## src/rtl/game_if.sv

```systemverilog
// Controller <-> game datapath bus: commands and enables in, status and display out.
interface game_if;
  logic       r1, r2;
  logic       e1, e2, e3, e4;
  logic       sel;
  logic [3:0] sw;
  logic [3:0] key;
  logic       end_fpga, end_user, end_time, win, match;
  logic [3:0] leds;
  logic [4:0] disp;

  modport master (
    output r1, r2, e1, e2, e3, e4, sel, sw, key,
    input  end_fpga, end_user, end_time, win, match, leds, disp
  );

  modport slave (
    input  r1, r2, e1, e2, e3, e4, sel, sw, key,
    output end_fpga, end_user, end_time, win, match, leds, disp
  );
endinterface

```

## src/rtl/game_datapath.sv

```systemverilog
// Memory-game datapath: sequence playback on LEDs, user key checking,
// round timer and score display. Sequencing is owned by an external controller.
module game_datapath #(
  parameter int DISP_CYC = 25000000,
  parameter int TIME_CYC = 250000000
) (
  input  logic   clock,
  input  logic   reset,
  game_if.slave  bus
);

  localparam int DW = $clog2(DISP_CYC + 1);
  localparam int TW = $clog2(TIME_CYC + 1);

  logic [1:0]    seq_id, level;
  logic [3:0]    round, idx, key_q;
  logic          phase;
  logic [DW-1:0] dcnt;
  logic [4:0]    press_cnt;
  logic          err;
  logic [TW-1:0] tcnt;
  logic          win_flag, end_fpga, end_user, end_time;

  // elem(s,i) = (3*i + s + i/4) mod 4; everything is mod 4 so 2-bit math suffices
  function automatic logic [1:0] elem(input logic [1:0] s, input logic [3:0] i);
    return 2'(i[1:0] + i[1:0] + i[1:0] + s + i[3:2]);
  endfunction

  function automatic logic [3:0] onehot(input logic [1:0] e);
    return 4'b0001 << e;
  endfunction

  logic [3:0] kedge, exp_key;
  logic [4:0] rnd_p1;
  logic       press, correct, win;

  assign kedge   = bus.key & ~key_q;
  assign exp_key = onehot(elem(seq_id, press_cnt[3:0]));
  // exp_key is one-hot, so equality also rejects multi-key presses
  assign correct = (kedge == exp_key);
  assign press   = bus.e2 & ~end_user & (|kedge);
  assign rnd_p1  = {1'b0, round} + 5'd1;
  // target-1 = 4*(level+1)-1 = {level,2'b11}
  assign win     = (round == {level, 2'b11});

  assign bus.win      = win;
  assign bus.match    = ~err & (press_cnt == rnd_p1);
  assign bus.end_fpga = end_fpga;
  assign bus.end_user = end_user;
  assign bus.end_time = end_time;
  assign bus.disp     = bus.sel ? ({1'b0, round} + {4'b0, win_flag}) : rnd_p1;

  // LED source select: playback (on phase), live keys, win indication
  always_comb begin
    bus.leds = 4'b0000;
    if (bus.e3 && !phase) bus.leds = onehot(elem(seq_id, idx));
    else if (bus.e2)      bus.leds = bus.key;
    else if (bus.sel)     bus.leds = {4{win_flag}};
  end

  // All datapath state: reset > r1 > r2 > enable-driven updates
  always_ff @(posedge clock) begin
    if (reset) begin
      seq_id <= '0; level <= '0; round <= '0; idx <= '0; key_q <= '0;
      phase <= 1'b0; dcnt <= '0; press_cnt <= '0; err <= 1'b0; tcnt <= '0;
      win_flag <= 1'b0; end_fpga <= 1'b0; end_user <= 1'b0; end_time <= 1'b0;
    end else if (bus.r1) begin
      round <= '0; idx <= '0; key_q <= '0;
      phase <= 1'b0; dcnt <= '0; press_cnt <= '0; err <= 1'b0; tcnt <= '0;
      win_flag <= 1'b0; end_fpga <= 1'b0; end_user <= 1'b0; end_time <= 1'b0;
    end else begin
      key_q <= bus.key;
      if (bus.e1) begin
        seq_id <= bus.sw[1:0];
        level  <= bus.sw[3:2];
      end
      if (bus.r2) begin
        idx <= '0; phase <= 1'b0; dcnt <= '0; press_cnt <= '0; err <= 1'b0;
        tcnt <= '0; end_fpga <= 1'b0; end_user <= 1'b0; end_time <= 1'b0;
        win_flag <= win;
        // Round stops at the winning round (so disp with sel shows points = target)
        // and never wraps past 15.
        if (!win && round != 4'd15) round <= round + 4'd1;
      end else begin
        // Playback: on/off halves of DISP_CYC each; freeze in the off phase once done
        if (!bus.e3) begin
          idx <= '0; phase <= 1'b0; dcnt <= '0; end_fpga <= 1'b0;
        end else if (!end_fpga) begin
          if (dcnt == DW'(DISP_CYC - 1)) begin
            dcnt <= '0;
            if (phase && idx == round) begin
              end_fpga <= 1'b1;
            end else begin
              phase <= ~phase;
              if (phase) idx <= idx + 4'd1;
            end
          end else begin
            dcnt <= dcnt + DW'(1);
          end
        end

        // Key presses: count every press, latch any error, stop after last/erroneous one
        if (press) begin
          press_cnt <= press_cnt + 5'd1;
          if (!correct) err <= 1'b1;
          if (!correct || (press_cnt + 5'd1) == rnd_p1) end_user <= 1'b1;
        end

        // Round timer: end_time rises together with tcnt reaching TIME_CYC-1
        if (!bus.e2) begin
          tcnt     <= '0;
          end_time <= 1'b0;
        end else begin
          if (tcnt != TW'(TIME_CYC - 1)) tcnt <= tcnt + TW'(1);
          if (tcnt == TW'(TIME_CYC - 2)) end_time <= 1'b1;
        end
      end
    end
  end

endmodule

```

## src/flat_wrapper.sv

```systemverilog
// flat-port wrapper written by rule: the top's interface ports become plain ports
module game_datapath_flat 
#(
  parameter int DISP_CYC = 25000000,
  parameter int TIME_CYC = 250000000
)
  (clock, reset, bus_r1, bus_r2, bus_e1, bus_e2, bus_e3, bus_e4, bus_sel, bus_sw, bus_key, bus_end_fpga, bus_end_user, bus_end_time, bus_win, bus_match, bus_leds, bus_disp);
  game_if bus_i ();
  input  logic clock;
  input  logic reset;
  input wire logic [$bits(bus_i.r1)-1:0] bus_r1;
  input wire logic [$bits(bus_i.r2)-1:0] bus_r2;
  input wire logic [$bits(bus_i.e1)-1:0] bus_e1;
  input wire logic [$bits(bus_i.e2)-1:0] bus_e2;
  input wire logic [$bits(bus_i.e3)-1:0] bus_e3;
  input wire logic [$bits(bus_i.e4)-1:0] bus_e4;
  input wire logic [$bits(bus_i.sel)-1:0] bus_sel;
  input wire logic [$bits(bus_i.sw)-1:0] bus_sw;
  input wire logic [$bits(bus_i.key)-1:0] bus_key;
  output wire logic [$bits(bus_i.end_fpga)-1:0] bus_end_fpga;
  output wire logic [$bits(bus_i.end_user)-1:0] bus_end_user;
  output wire logic [$bits(bus_i.end_time)-1:0] bus_end_time;
  output wire logic [$bits(bus_i.win)-1:0] bus_win;
  output wire logic [$bits(bus_i.match)-1:0] bus_match;
  output wire logic [$bits(bus_i.leds)-1:0] bus_leds;
  output wire logic [$bits(bus_i.disp)-1:0] bus_disp;
  assign bus_i.r1 = bus_r1;
  assign bus_i.r2 = bus_r2;
  assign bus_i.e1 = bus_e1;
  assign bus_i.e2 = bus_e2;
  assign bus_i.e3 = bus_e3;
  assign bus_i.e4 = bus_e4;
  assign bus_i.sel = bus_sel;
  assign bus_i.sw = bus_sw;
  assign bus_i.key = bus_key;
  assign bus_end_fpga = bus_i.end_fpga;
  assign bus_end_user = bus_i.end_user;
  assign bus_end_time = bus_i.end_time;
  assign bus_win = bus_i.win;
  assign bus_match = bus_i.match;
  assign bus_leds = bus_i.leds;
  assign bus_disp = bus_i.disp;
  game_datapath #(.DISP_CYC(DISP_CYC), .TIME_CYC(TIME_CYC)) u_core (.clock(clock), .reset(reset), .bus(bus_i));
endmodule
```

## config.mk

```make
export PLATFORM = ihp-sg13g2
export DESIGN_NAME = game_datapath_flat
export DESIGN_NICKNAME = d
export VERILOG_FILES = /design/src/rtl/game_if.sv /design/src/rtl/game_datapath.sv /design/src/flat_wrapper.sv
export SDC_FILE = /design/constraint.sdc
export NUM_CORES = 1
export LEC_CHECK = 0
export BUFFER_PORTS_ARGS = -buffer_cell sg13g2_buf_2
export CAP_MARGIN = 10
export CORE_MARGIN = 20
export CORE_UTILIZATION = 53
export DETAILED_ROUTE_END_ITERATION = 10
export MAX_ROUTING_LAYER = Metal4
export PLACE_DENSITY_LB_ADDON = 0.15
export SLEW_MARGIN = 10
export SYNTH_ARGS = -nofsm -noshare
export SYNTH_HDL_FRONTEND = slang
export SYNTH_SLANG_ARGS = --single-unit
```

## constraint.sdc

```tcl
create_clock -name clock -period 1.6 [get_ports clock]
set_clock_uncertainty 0.1 [all_clocks]
set_input_delay 0.16 -clock clock [delete_from_list [all_inputs] [get_ports clock]]
set_output_delay 0.16 -clock clock [all_outputs]
set_load 0.01 [all_outputs]
```

Word-level counts from Yosys, hierarchy flattened. Index checks and enable logic that the tools add are counted.

Bits of input ports: 17. Register bits after elaboration: 80. Word-level logic and storage cells: 80. Output and inout port bits: 14.

Mux-type cells: 8. Bitwise gates (word level): 14. Shift-type cells: 2. Reductions and logical operators: 18. $add $sub $neg: 15. Equal/unequal tests: 9.

Operators with widths (count): adder 28 x 1 -> 28 bit, second input constant (1); equality test 28 bit, second input constant (1); inequality test 28 bit, second input constant (1); adder 25 x 1 -> 25 bit, second input constant (1); equality test 25 bit, second input constant (1); 2-to-1 mux 25 bit (1); adder 2 bit (8); equality test 4 bit (3); 2-to-1 mux 4 bit (3); OR reduction 4 bit (3); equality test 5 bit (2); inverter 1 bit (9); adder 4 x 1 -> 4 bit, second input constant (2); AND reduction 2 bit (4); left shift 1 x 2 -> 4 bit, first input constant (2); adder 4 x 1 -> 5 bit (1); adder 4 x 1 -> 5 bit, second input constant (1); adder 5 x 1 -> 5 bit, second input constant (1); 2-to-1 mux 5 bit (1); AND 4 bit (1); inequality test 4 bit, second input constant (1); inverter 4 bit (1); AND reduction 4 bit (1); AND 1 bit (3); other kinds (7) (13).

Longest topological paths before layout. Gate-level depths: netlist (run 1).

Depth after elaboration: 9. Mapped depth: 9. Gate-level depth less buffers: 6.

Least setup slack after synthesis (run 1). OpenSTA, ideal clock, no wires.

Path kind: reg2reg. Start point: register u_core.dcnt[0]. End point: register u_core.dcnt[22]. Setup time: 0.120 ns. Path buffers: 1. Slack: 0.212 ns. Stages on the path, launching flop included: 8. Clock period less this slack: 1.388 ns. Data required time: 1.380 ns. Arrival time: 1.168 ns. Cells stage by stage: dfrbpq_1 > nor2b_2 > buf_8 > nand3_1 > nor4_2 > nand4_1 > xor2_1 > nor2_2.

Cells in the longest elaborated chain, start to end: 2. Elaborated cells between the ends (all ways): 3. Classes of those cells: add/sub: 1; eq/ne: 1; mux: 1.

RTL lines: from (decl) (line game_datapath.sv:18) `logic [DW-1:0] dcnt;`; from (signal assigned) (line game_datapath.sv:98) `dcnt <= dcnt + DW'(1);`; adder 25 x 1 -> 25 bit / equality test 25 bit (equally long branches) (line game_datapath.sv:98, game_datapath.sv:89); 2-to-1 mux 25 bit (*) (line game_datapath.sv:89) `if (dcnt == DW'(DISP_CYC - 1)) begin`.

Mark *: on every way between the ends. The rest lies on a longest branch, timed or not. A chain may end at the register's enable or synchronous reset.

Worst setup path in the final report (run 1).
Start point: register u_core.press_cnt[0]. End point: output bus_match.

Cells in the longest elaborated chain, start to end: 2.

RTL lines: from (decl) (line game_datapath.sv:19) `logic [4:0] press_cnt;`; from (signal assigned) (line game_datapath.sv:104) `press_cnt <= press_cnt + 5'd1;`; equality test 5 bit (line game_datapath.sv:47) `assign bus.match = ~err & (press_cnt == rnd_p1);`; AND 1 bit (line game_datapath.sv:47); to (decl) (line flat_wrapper.sv:24) `output wire logic [$bits(bus_i.match)-1:0] bus_match;`.

No other way between the ends.

==> results of run 1 <==
worst max-delay path by stage:
stage	slack, ns	end	from
after global placement	0.16	u_core.idx[2]	u_core.dcnt[20]
after global routing	-0.03	bus_match	u_core.round[0]
after CTS	0.02	bus_match	u_core.round[0]
after floorplan	0.21	u_core.dcnt[22]	u_core.dcnt[0]
after detailed placement	0.11	u_core.idx[2]	u_core.dcnt[20]
final	0.09	bus_match	u_core.press_cnt[0]
timing repair:
action / in CTS / in global routing
cloned: 0 / 0
setup buffers: 1 / 4
endpoints found under the hold margin: 10 / 0
endpoints found under the setup margin: 1 / 21
pin swaps: 0 / 3
hold buffers: 11 / 0
resized for setup: 1 / 11
placed cells by master, fill, tap and decap left out, drive strengths merged, types with 28 or more instances in the layout:
cell / instances
dfrbpq: 80
xnor2: 33
buf: 71
nand2: 40
xor2: 45
tiehi: 80
nand3: 28
a21oi: 32
nor2: 77
layer usage:
metal | share of wire, % | vias up
Metal5 | 0 | -
Metal4 | 1.5 | 0
Metal3 | 39 | 33
Metal2 | 60 | 1444
Metal1 | - | 1923
final cells by class:
type                            instances  area [µm²]  share of cell area [%]
Clock buffer                           17         392                    4.09
Inverter                                8        43.5                   0.454
Multi-Input combinational cell        385        3990                    41.6
Sequential cell                        80        3930                    41.0
Tie cell                               80         581                    6.05
Timing Repair Buffer                   65         650                    6.77
critical path, delay by kind of cell, from the launching register on:
family / cells / cell delay, ns
and+or+nand+nor: 3 / 0.33
DFF: 1 / 0.23
buffers and inverters: 2 / 0.23
AOI/OAI and AO/OA: 2 / 0.12
kinds of logic after synthesis:
kind of cell	after synthesis	share of synthesized area (%)
mux	4	0.879
simple gates	258	28.3
compound gates	45	5.27
other cells	1	0.0879
flops	80	47.5
xor+xnor	78	13.7
buf+inv	44	4.33
per-stage QoR:
stage	worst slack (ns)	area, µm²	power, mW
2_1_floorplan	0.212	8830	2.85
3_3_place_gp	0.164	8950	2.89
3_5_place_dp	0.108	8950	2.90
4_1_cts	0.0227	9530	4.17
5_1_grt	-0.0283	9590	4.27
6_report	0.0936	9590	4.14
state kept, by name (all words and copies together), names as in the netlist:
register and cells:
u_core.level 2, u_core.win_flag 1, u_core.press_cnt 5, u_core.bus.end_time 1, u_core.key_q 4, u_core.dcnt 25, u_core.tcnt 28, u_core.bus.end_user 1
u_core.round 4, u_core.phase 1, u_core.idx 4, u_core.bus.end_fpga 1, u_core.seq_id 2, u_core.err 1
cells in the mapped netlist, types with 2 or more instances:
cell type / number / share of area (%)
xor2_1: 45 / 7.9
nor4_1: 2 / 0.26
and2_1: 12 / 1.3
buf_1: 26 / 2.3
or3_1: 3 / 0.46
xnor2_1: 33 / 5.8
dfrbpq_1: 80 / 47
mux2_1: 4 / 0.88
nor2_1: 73 / 6.4
a21oi_1: 32 / 3.5
and3_1: 12 / 1.8
nor3_1: 15 / 1.6
nand2_1: 40 / 3.5
nor2_2: 4 / 0.53
nor4_2: 6 / 1.6
buf_8: 2 / 0.57
o21ai_1: 5 / 0.55
nand4_1: 18 / 2.4
nand3_1: 28 / 3.1
nand2b_1: 16 / 1.8
a22oi_1: 4 / 0.53
or2_1: 6 / 0.66
buf_2: 7 / 0.77
a221oi_1: 3 / 0.53
and4_1: 2 / 0.35
inv_1: 8 / 0.53
nor2b_1: 17 / 1.9
power breakdown:
part / internal [mW] / total (mW) / switching, mW
registers: 2.72 / 2.73 / 0.00841
clock network: 0.752 / 1.24 / 0.491
logic: 0.0711 / 0.162 / 0.0906
total: 3.55 / 4.14 / 0.590
==> metrics.txt, run 1 <==
Post-DP HPWL=9350 µm; global-route usage over all layers=8.94%; flop and latch count out of synthesis=80; RSZ-0062 raised after global routing=true; R2R cell count=7; largest net degree at the start of global routing=17; die width=165 µm; Final setup viols=0; Hold WS=0.0149 ns; Syn. warnings=1; Metal4 GRT Util=0%; Final period util=94.1%; Die Ht=165 µm; Max VDD drop=0.00601 V; status=finished, violations left; fin crit period=1.51 ns; hold path endpoint=u_core.round[0]; Hold Crit Class=in -> reg; post-synthesis instance total=510; critical path arrival=1.25 ns; Metal4 WL=181 µm; DR WL Metal3=4790 µm; Top Ports=31; CP max stage delay=0.23 ns; clk sink count=80; share of cells above drive strength 1=11.8%; critical path class=reg -> out; total wire length=12400 µm; Metal3 Usage GRT=9.57%; n_diodes=0; r2r endpoint=u_core.dcnt[19]; core footprint=15000 µm²; dpl cells=602; Hold Path Depth=3; distinct cell type count after synthesis=34; failing checks=max-fanout violations; DRT antenna net count=0; Synth Cell Area=8260 µm²; min-delay src=bus_r1; # fillers=787; Final nets=654; Highest Clock Rate=664 MHz; Data required, critical path=1.34 ns; top_reg_cell synth=dfrbpq_1; Clock transition at path regs=0.03 ns; Finished Layout Cells=635; max-fanout violation count=1; leakage power=380 nW; maxcap violations=0; actual slew at the worst max-slew pin=0.275 ns; drt pass-1 iters=4; max-slew violations=0; vias in the first global route=3508; initial DRC count=163; GR Layer Usage Metal2=17.1%; CP max FO=8; worst-path cell chain=buf_1 > nor2b_1 > a22oi_1 > nor2_1 > a21oi_1 > nor3_1 > buf_2; CTS H-tree lvls=4; syn_area_per_cell=16.2 µm²; Area Overhead vs Synth=16.1%; ratio of routed vias to standard cells=5.35; cell row count=32; sequential area share after synthesis=47.5%; CP endpoint kind=primary output; Clock Tree Buf Depth=2; global-route wire length before repair=20300 µm; Initial Util=54.9%; flop2flop setup slack=0.11 ns; drt drc=0; utilization after layout=63.8%; quantity of I/O buffers inserted on ports=29; CTS Root Cell=buf_4; Power Density=431 nW/µm²; die area=27200 µm²; CTS tree=done; Worst-Skew Late Latency=0.33 ns; Metal2 Wirelength=7450 µm; initial antenna violation count=0; Worst setup SP type=flip-flop; vias=3400; final count of hold timing violations=0; post-DR wirelength/cell=19.6 µm; GR peak layer=Metal2; tap cells=0; grt ovf=0; CTS buffer count=17; Reg2Reg Launch Point=u_core.dcnt[0]; cell at the slowest stage of the critical path=dfrbpq_2; setup TNS=0 ns; Slew headroom=89.0%; RePlAce Congestion=0.566
No activity file was read; power rests on OpenSTA's default activity.
==> run 2: changes to the inputs <==
--- a/config.mk
+++ b/config.mk
@@ -7,11 +7,13 @@
 export LEC_CHECK = 0
 export BUFFER_PORTS_ARGS = -buffer_cell sg13g2_buf_2
 export CAP_MARGIN = 10
+export CELL_PAD_IN_SITES_DETAIL_PLACEMENT = 1
+export CELL_PAD_IN_SITES_GLOBAL_PLACEMENT = 2
 export CORE_MARGIN = 20
-export CORE_UTILIZATION = 53
+export CORE_UTILIZATION = 41
 export DETAILED_ROUTE_END_ITERATION = 10
 export MAX_ROUTING_LAYER = Metal4
-export PLACE_DENSITY_LB_ADDON = 0.15
+export PLACE_DENSITY_LB_ADDON = 0.12
 export SLEW_MARGIN = 10
 export SYNTH_ARGS = -nofsm -noshare
 export SYNTH_HDL_FRONTEND = slang
==> run 2 against run 1 <==
Against the previous run: the run still ends with max-fanout violations unresolved; via count increased by 2.9%; register-to-register slack improved by 0.03 ns; global-route usage decreased by 0.53 points; combinational power about the same; worst setup slack improved by 0.042 ns; wire length increased by 14%; total power increased by 22%; non-clock buffer count increased by 6; final cell count increased by 0.94%; die area increased by 22%; critical path type is now reg -> reg; critical endpoint is now u_core.tcnt[3].
==> metrics.txt, run 2 (synthesis gave the netlist of run 1 again) <==
status=finished, violations left; failing checks=max-fanout violations; RSZ-0062 raised after global routing=true; Data required, critical path=1.67 ns (+0.33 ns); ratio of routed vias to standard cells=5.46 (+2.0%); Die Ht=182 µm (+10%); CTS H-tree lvls=4 (unchanged); final worst slack=0.136 ns (+0.0419 ns); Metal3 Usage GRT=9.35% (-0.22 points); critical path class=reg -> reg; total wire length=14200 µm (+14%); CP endpoint kind=flip-flop; vias in the first global route=3862 (+10%); drt drc=0 (unchanged); final count of hold timing violations=0 (unchanged); Max VDD drop=0.00620 V (+3.2%); die area=33100 µm² (+22%); tap cells=0 (unchanged); Initial Util=42.9% (-12 points); DRT antenna net count=0 (unchanged); utilization after layout=51.9% (-12 points); drt pass-1 iters=5 (+1); critical path arrival=1.53 ns (+0.28 ns); Worst setup SP type=flip-flop; Worst-Skew Late Latency=0.29 ns (-0.04 ns); initial antenna violation count=0 (unchanged); CTS tree=done; Largest register FFs=28 (unchanged); GR peak layer=Metal2; Final setup viols=0 (unchanged); CTS Root Cell=buf_8; Final nets=660 (+0.92%); maxcap violations=0 (unchanged); RePlAce Congestion=0.601 (+6.3%); CTS buffer count=17 (unchanged); Hold Crit Class=in -> reg; cell row count=36 (+13%); Clock Tree Buf Depth=2 (unchanged); Setup Slack @ Placement=0.0821 ns (-0.0259 ns); design area=10000 µm² (+4.2%); die width=182 µm (+10%); Clock transition at path regs=0.03 ns (about the same); Finished Layout Cells=641 (+0.94%); Highest Clock Rate=683 MHz (+2.9%); quantity of I/O buffers inserted on ports=29 (unchanged); Post-DP HPWL=10900 µm (+17%); # fillers=1305 (+66%); most common cell after layout, fill and taps aside=tiehi; dpl cells=607 (+0.83%); actual slew at the worst max-slew pin=0.291 ns (+0.0153 ns); leakage power=570 nW (+50%); Slew headroom=88.4% (-0.61 points); grt ovf=0 (unchanged); Final period util=91.5% (-2.6 points); Top Ports=31 (unchanged); Power Density=503 nW/µm² (+17%); vias=3500 (+2.9%); post-DR wirelength/cell=22.2 µm (+13%); clk sink count=80 (unchanged); max-slew violations=0 (unchanged); total power=5.03 mW (+22%); CP max FO=6 (-2); max-fanout violation count=1 (unchanged); global-route usage over all layers=8.41% (-0.53 points); Area Overhead vs Synth=21.0%; largest net degree at the start of global routing=17 (unchanged); initial DRC count=92 (-44%); most frequent cells in the layout=80 x tiehi, 73 x nor2_1, 73 x dfrbpq_1, 45 x xor2_1, 40 x nand2_1; DP Area=8990 µm² (+0.47%); Metal4 GRT Util=0% (unchanged); share of cells above drive strength 1=11.9% (+0.045 points); n_diodes=0 (unchanged); global-route wire length before repair=23600 µm (+16%); Most flops, register=u_core.tcnt; top flop regs=u_core.tcnt (28), u_core.dcnt (25), u_core.press_cnt (5); core footprint=19300 µm² (+28%); fin crit period=1.46 ns (-0.0419 ns); GR Layer Usage Metal2=15.6% (-1.5 points)
run 2: layout make-up:
class	instances	area [µm²]	area share (%)
Multi-Input combinational cell	385	3980	39.8
Inverter	8	43.5	0.436
Clock buffer	17	749	7.50
Sequential cell	80	3930	39.3
Tie cell	80	581	5.81
Timing Repair Buffer	71	711	7.11
run 2: critical path: stages (launching register included):
cell      delay [ns]
dfrbpq_1        0.20
nor4_1          0.19
nand4_1         0.20
nor4_2          0.22
a21o_1          0.25
o21ai_1         0.10
a21oi_1         0.08
run 2: layer usage:
metal   vias to the layer above  wire length, µm
Metal1                     1941                -
Metal2                     1535             8120
Metal3                       24             5940
Metal4                        0              166
Metal5                        -                0
run 2: metrics by stage:
| stage | hold slack, ns | TNS [ns] |
|---|---|---|
| CTS | 0.0349 | 0 |
| finish | 0.0423 | 0 |
| global route | 0.0444 | -0.0130 |
| detailed placement | 0.179 | 0 |
| global placement | 0.177 | 0 |
| floorplan | 0.147 | 0 |
run 2: worst paths after layout:
check	startpoint	endpoint	slack (ns)	depth (start not counted)
setup / recovery	u_core.tcnt[10]	u_core.tcnt[3]	0.14	6
hold / removal	bus_e3	u_core.idx[1]	0.04	4
setup reg to reg	u_core.tcnt[10]	u_core.tcnt[3]	0.14	6
hold reg to reg	u_core.bus.end_time	u_core.bus.end_time	0.19	2
run 2: power breakdown:
group / total, mW / switching [mW] / internal [mW]
sequential: 2.73 / 0.00818 / 2.73
clock: 2.13 / 0.636 / 1.49
combinational: 0.165 / 0.0946 / 0.0704
total: 5.03 / 0.738 / 4.29
run 2: what timing repair did:
| action | CTS | global route |
|---|---|---|
| gates resized for setup | 0 | 13 |
| setup buffers | 1 | 6 |
| pin swaps | 0 | 6 |
| hold buffers | 10 | 0 |
| setup endpoints to repair | 1 | 12 |
| endpoints found under the hold margin | 9 | 0 |
==> run 3: changes to the inputs <==
--- a/config.mk
+++ b/config.mk
@@ -9,6 +9,7 @@
 export CAP_MARGIN = 10
 export CELL_PAD_IN_SITES_DETAIL_PLACEMENT = 1
 export CELL_PAD_IN_SITES_GLOBAL_PLACEMENT = 2
+export CORE_ASPECT_RATIO = 1.75
 export CORE_MARGIN = 20
 export CORE_UTILIZATION = 41
 export DETAILED_ROUTE_END_ITERATION = 10
==> run 3 against run 2 <==
Against the previous run: the flow still finishes with violations (max-fanout violations); via count shrank 0.34%; cell area is 0.65% higher; final cell count is 1.2% higher; non-clock buffer count up 8; utilization is 0.071 points lower; largest cell class unchanged.
==> metrics.txt, run 3 (synthesis gave the netlist of run 1 again) <==
Hold Crit Class=in -> reg; Final nets=668 (+1.2%); share of cells above drive strength 1=12.5% (+0.62 points); Hold Path Depth=4 (unchanged); CP max FO=3 (-3); core footprint=19400 µm² (+0.79%); r2r endpoint=u_core.dcnt[14]; critical path class=reg -> out; Data required, critical path=1.34 ns (-0.33 ns); global-route usage over all layers=8.86% (+0.45 points); top flop regs=u_core.tcnt (28), u_core.dcnt (25), u_core.press_cnt (5); quantity of I/O buffers inserted on ports=29 (unchanged); max-fanout violation count=1 (unchanged); CTS H-tree lvls=4 (unchanged); Worst-Skew Late Latency=0.30 ns (about the same); WP buf/inv=2 (+2); Reg2Reg Launch Point=u_core.dcnt[1]; RePlAce Congestion=0.590 (-1.9%); # fillers=1309 (+0.31%); Highest Clock Rate=654 MHz (-4.2%); ratio of routed vias to standard cells=5.37 (-1.6%); final count of hold timing violations=0 (unchanged); Most flops, register=u_core.tcnt; n_diodes=0 (unchanged); most common cell after layout, fill and taps aside=tiehi; flop2flop setup slack=0.11 ns (-0.03 ns); CTS tree=done; Die Ht=228 µm (+25%); clk sink count=80 (unchanged); RSZ-0062 raised after global routing=true; dpl cells=609 (+0.33%); Area Overhead vs Synth=21.8%; Slew headroom=87.7% (-0.70 points); initial antenna violation count=0 (unchanged); Final period util=95.5% (+4.0 points); failing checks=max-fanout violations; tap cells=0 (unchanged); Final setup viols=0 (unchanged); total wire length=14700 µm (+3.6%); fin crit period=1.53 ns (+0.0634 ns); CTS Root Cell=buf_8; actual slew at the worst max-slew pin=0.308 ns (+0.0174 ns); vias in the first global route=3810 (-1.3%); Worst setup SP type=flip-flop; largest net degree at the start of global routing=17 (unchanged); Largest register FFs=28 (unchanged); hold path endpoint=u_core.idx[1]; status=finished, violations left; global-route wire length before repair=24200 µm (+2.5%); maxcap violations=0 (unchanged); Post-DP HPWL=11300 µm (+3.3%); max-slew violations=0 (unchanged); Top Ports=31 (unchanged); Max VDD drop=0.00634 V (+2.3%); critical path arrival=1.27 ns (-0.26 ns); R2R cell count=8 (+2); CP max stage delay=0.19 ns (-0.06 ns); Power Density=501 nW/µm² (-0.42%); DRT antenna net count=0 (unchanged); leakage power=574 nW (+0.71%); min-delay src=bus_e3; cell at the slowest stage of the critical path=dfrbpq_2; Top delay family on crit path=XOR/XNOR gates; Initial Util=42.5% (-0.34 points); initial DRC count=169 (+84%); Finished Layout Cells=649 (+1.2%); setup TNS=0 ns (unchanged); CP endpoint kind=primary output; CTS buffer count=17 (unchanged); most frequent cells in the layout=80 x tiehi, 73 x dfrbpq_1, 72 x nor2_1, 45 x xor2_1, 40 x nand2_1; utilization after layout=51.8% (-0.071 points); Clock transition at path regs=0.03 ns (about the same); Clock Tree Buf Depth=2 (unchanged); crit-path most repeated cell=xnor2_1; post-DR wirelength/cell=22.7 µm (+2.3%); drt pass-1 iters=4 (-1); worst-path cell chain=xnor2_1 > xnor2_1 > buf_2 > xnor2_1 > a21oi_2 > a21oi_2 > buf_2; grt ovf=0 (unchanged); drt drc=0 (unchanged); cell row count=48 (+33%); die area=33500 µm² (+1.4%); die width=147 µm (-19%); vias=3488 (-0.34%)
-- run 3: worst min-delay path, delay by kind of cell --
family | cells | cell delay (ns)
and+or+nand+nor | 2 | 0.12
AOI/OAI and AO/OA | 1 | 0.03
buffers and inverters | 1 | 0.08
-- run 3: repair_timing --
action                                  CTS  global route
pin swaps                                 1             5
gates resized for setup                   1            18
endpoints found under the setup margin    2            13
setup buffers                             2            11
endpoints found under the hold margin     9             0
hold buffers                             10             0
-- run 3: layout make-up --
class	count	area [µm²]	share of cell area, %
sequential	80	3930	39.1
inverter	8	43.5	0.433
multi-input combinational	385	4020	39.9
tie	80	581	5.77
timing repair buffer	79	738	7.34
clock buffer	17	749	7.45
-- run 3: routing by layer --
metal	vias to the layer above	track usage [%]	routed length, µm
Metal5	-	-	0
Metal4	0	0.207	286
Metal3	30	8.02	5020
Metal2	1501	18.6	9430
Metal1	1957	-	-
-- run 3: power breakdown --
| group | internal (mW) | switching, mW |
|---|---|---|
| clock | 1.49 | 0.647 |
| combinational | 0.0698 | 0.0940 |
| sequential | 2.73 | 0.00897 |
-- run 3: worst max-delay path by stage --
stage                           from              end  slack (ns)  cells after the start
floorplan             u_core.dcnt[0]  u_core.dcnt[22]        0.21                      7
global placement      u_core.tcnt[1]  u_core.tcnt[27]        0.14                      6
detailed placement    u_core.tcnt[1]  u_core.tcnt[27]        0.08                      6
CTS                 u_core.seq_id[0]      bus_leds[0]       0.004                      6
global route        u_core.seq_id[1]      bus_leds[3]       -0.06                      7
finish              u_core.seq_id[1]      bus_leds[3]        0.07                      7
-- run 3: per-stage QoR --
| stage | hold slack [ns] | setup slack [ns] | power [mW] | area, µm² |
|---|---|---|---|---|
| 2_1_floorplan | 0.147 | 0.212 | 2.85 | 8830 |
| 3_3_place_gp | 0.183 | 0.145 | 2.90 | 8980 |
| 3_5_place_dp | 0.188 | 0.0796 | 2.90 | 8980 |
| 4_1_cts | 0.0185 | 0.00434 | 5.08 | 9910 |
| 5_1_grt | 0.0462 | -0.0595 | 5.18 | 10100 |
| 6_report | 0.0369 | 0.0721 | 5.04 | 10100 |
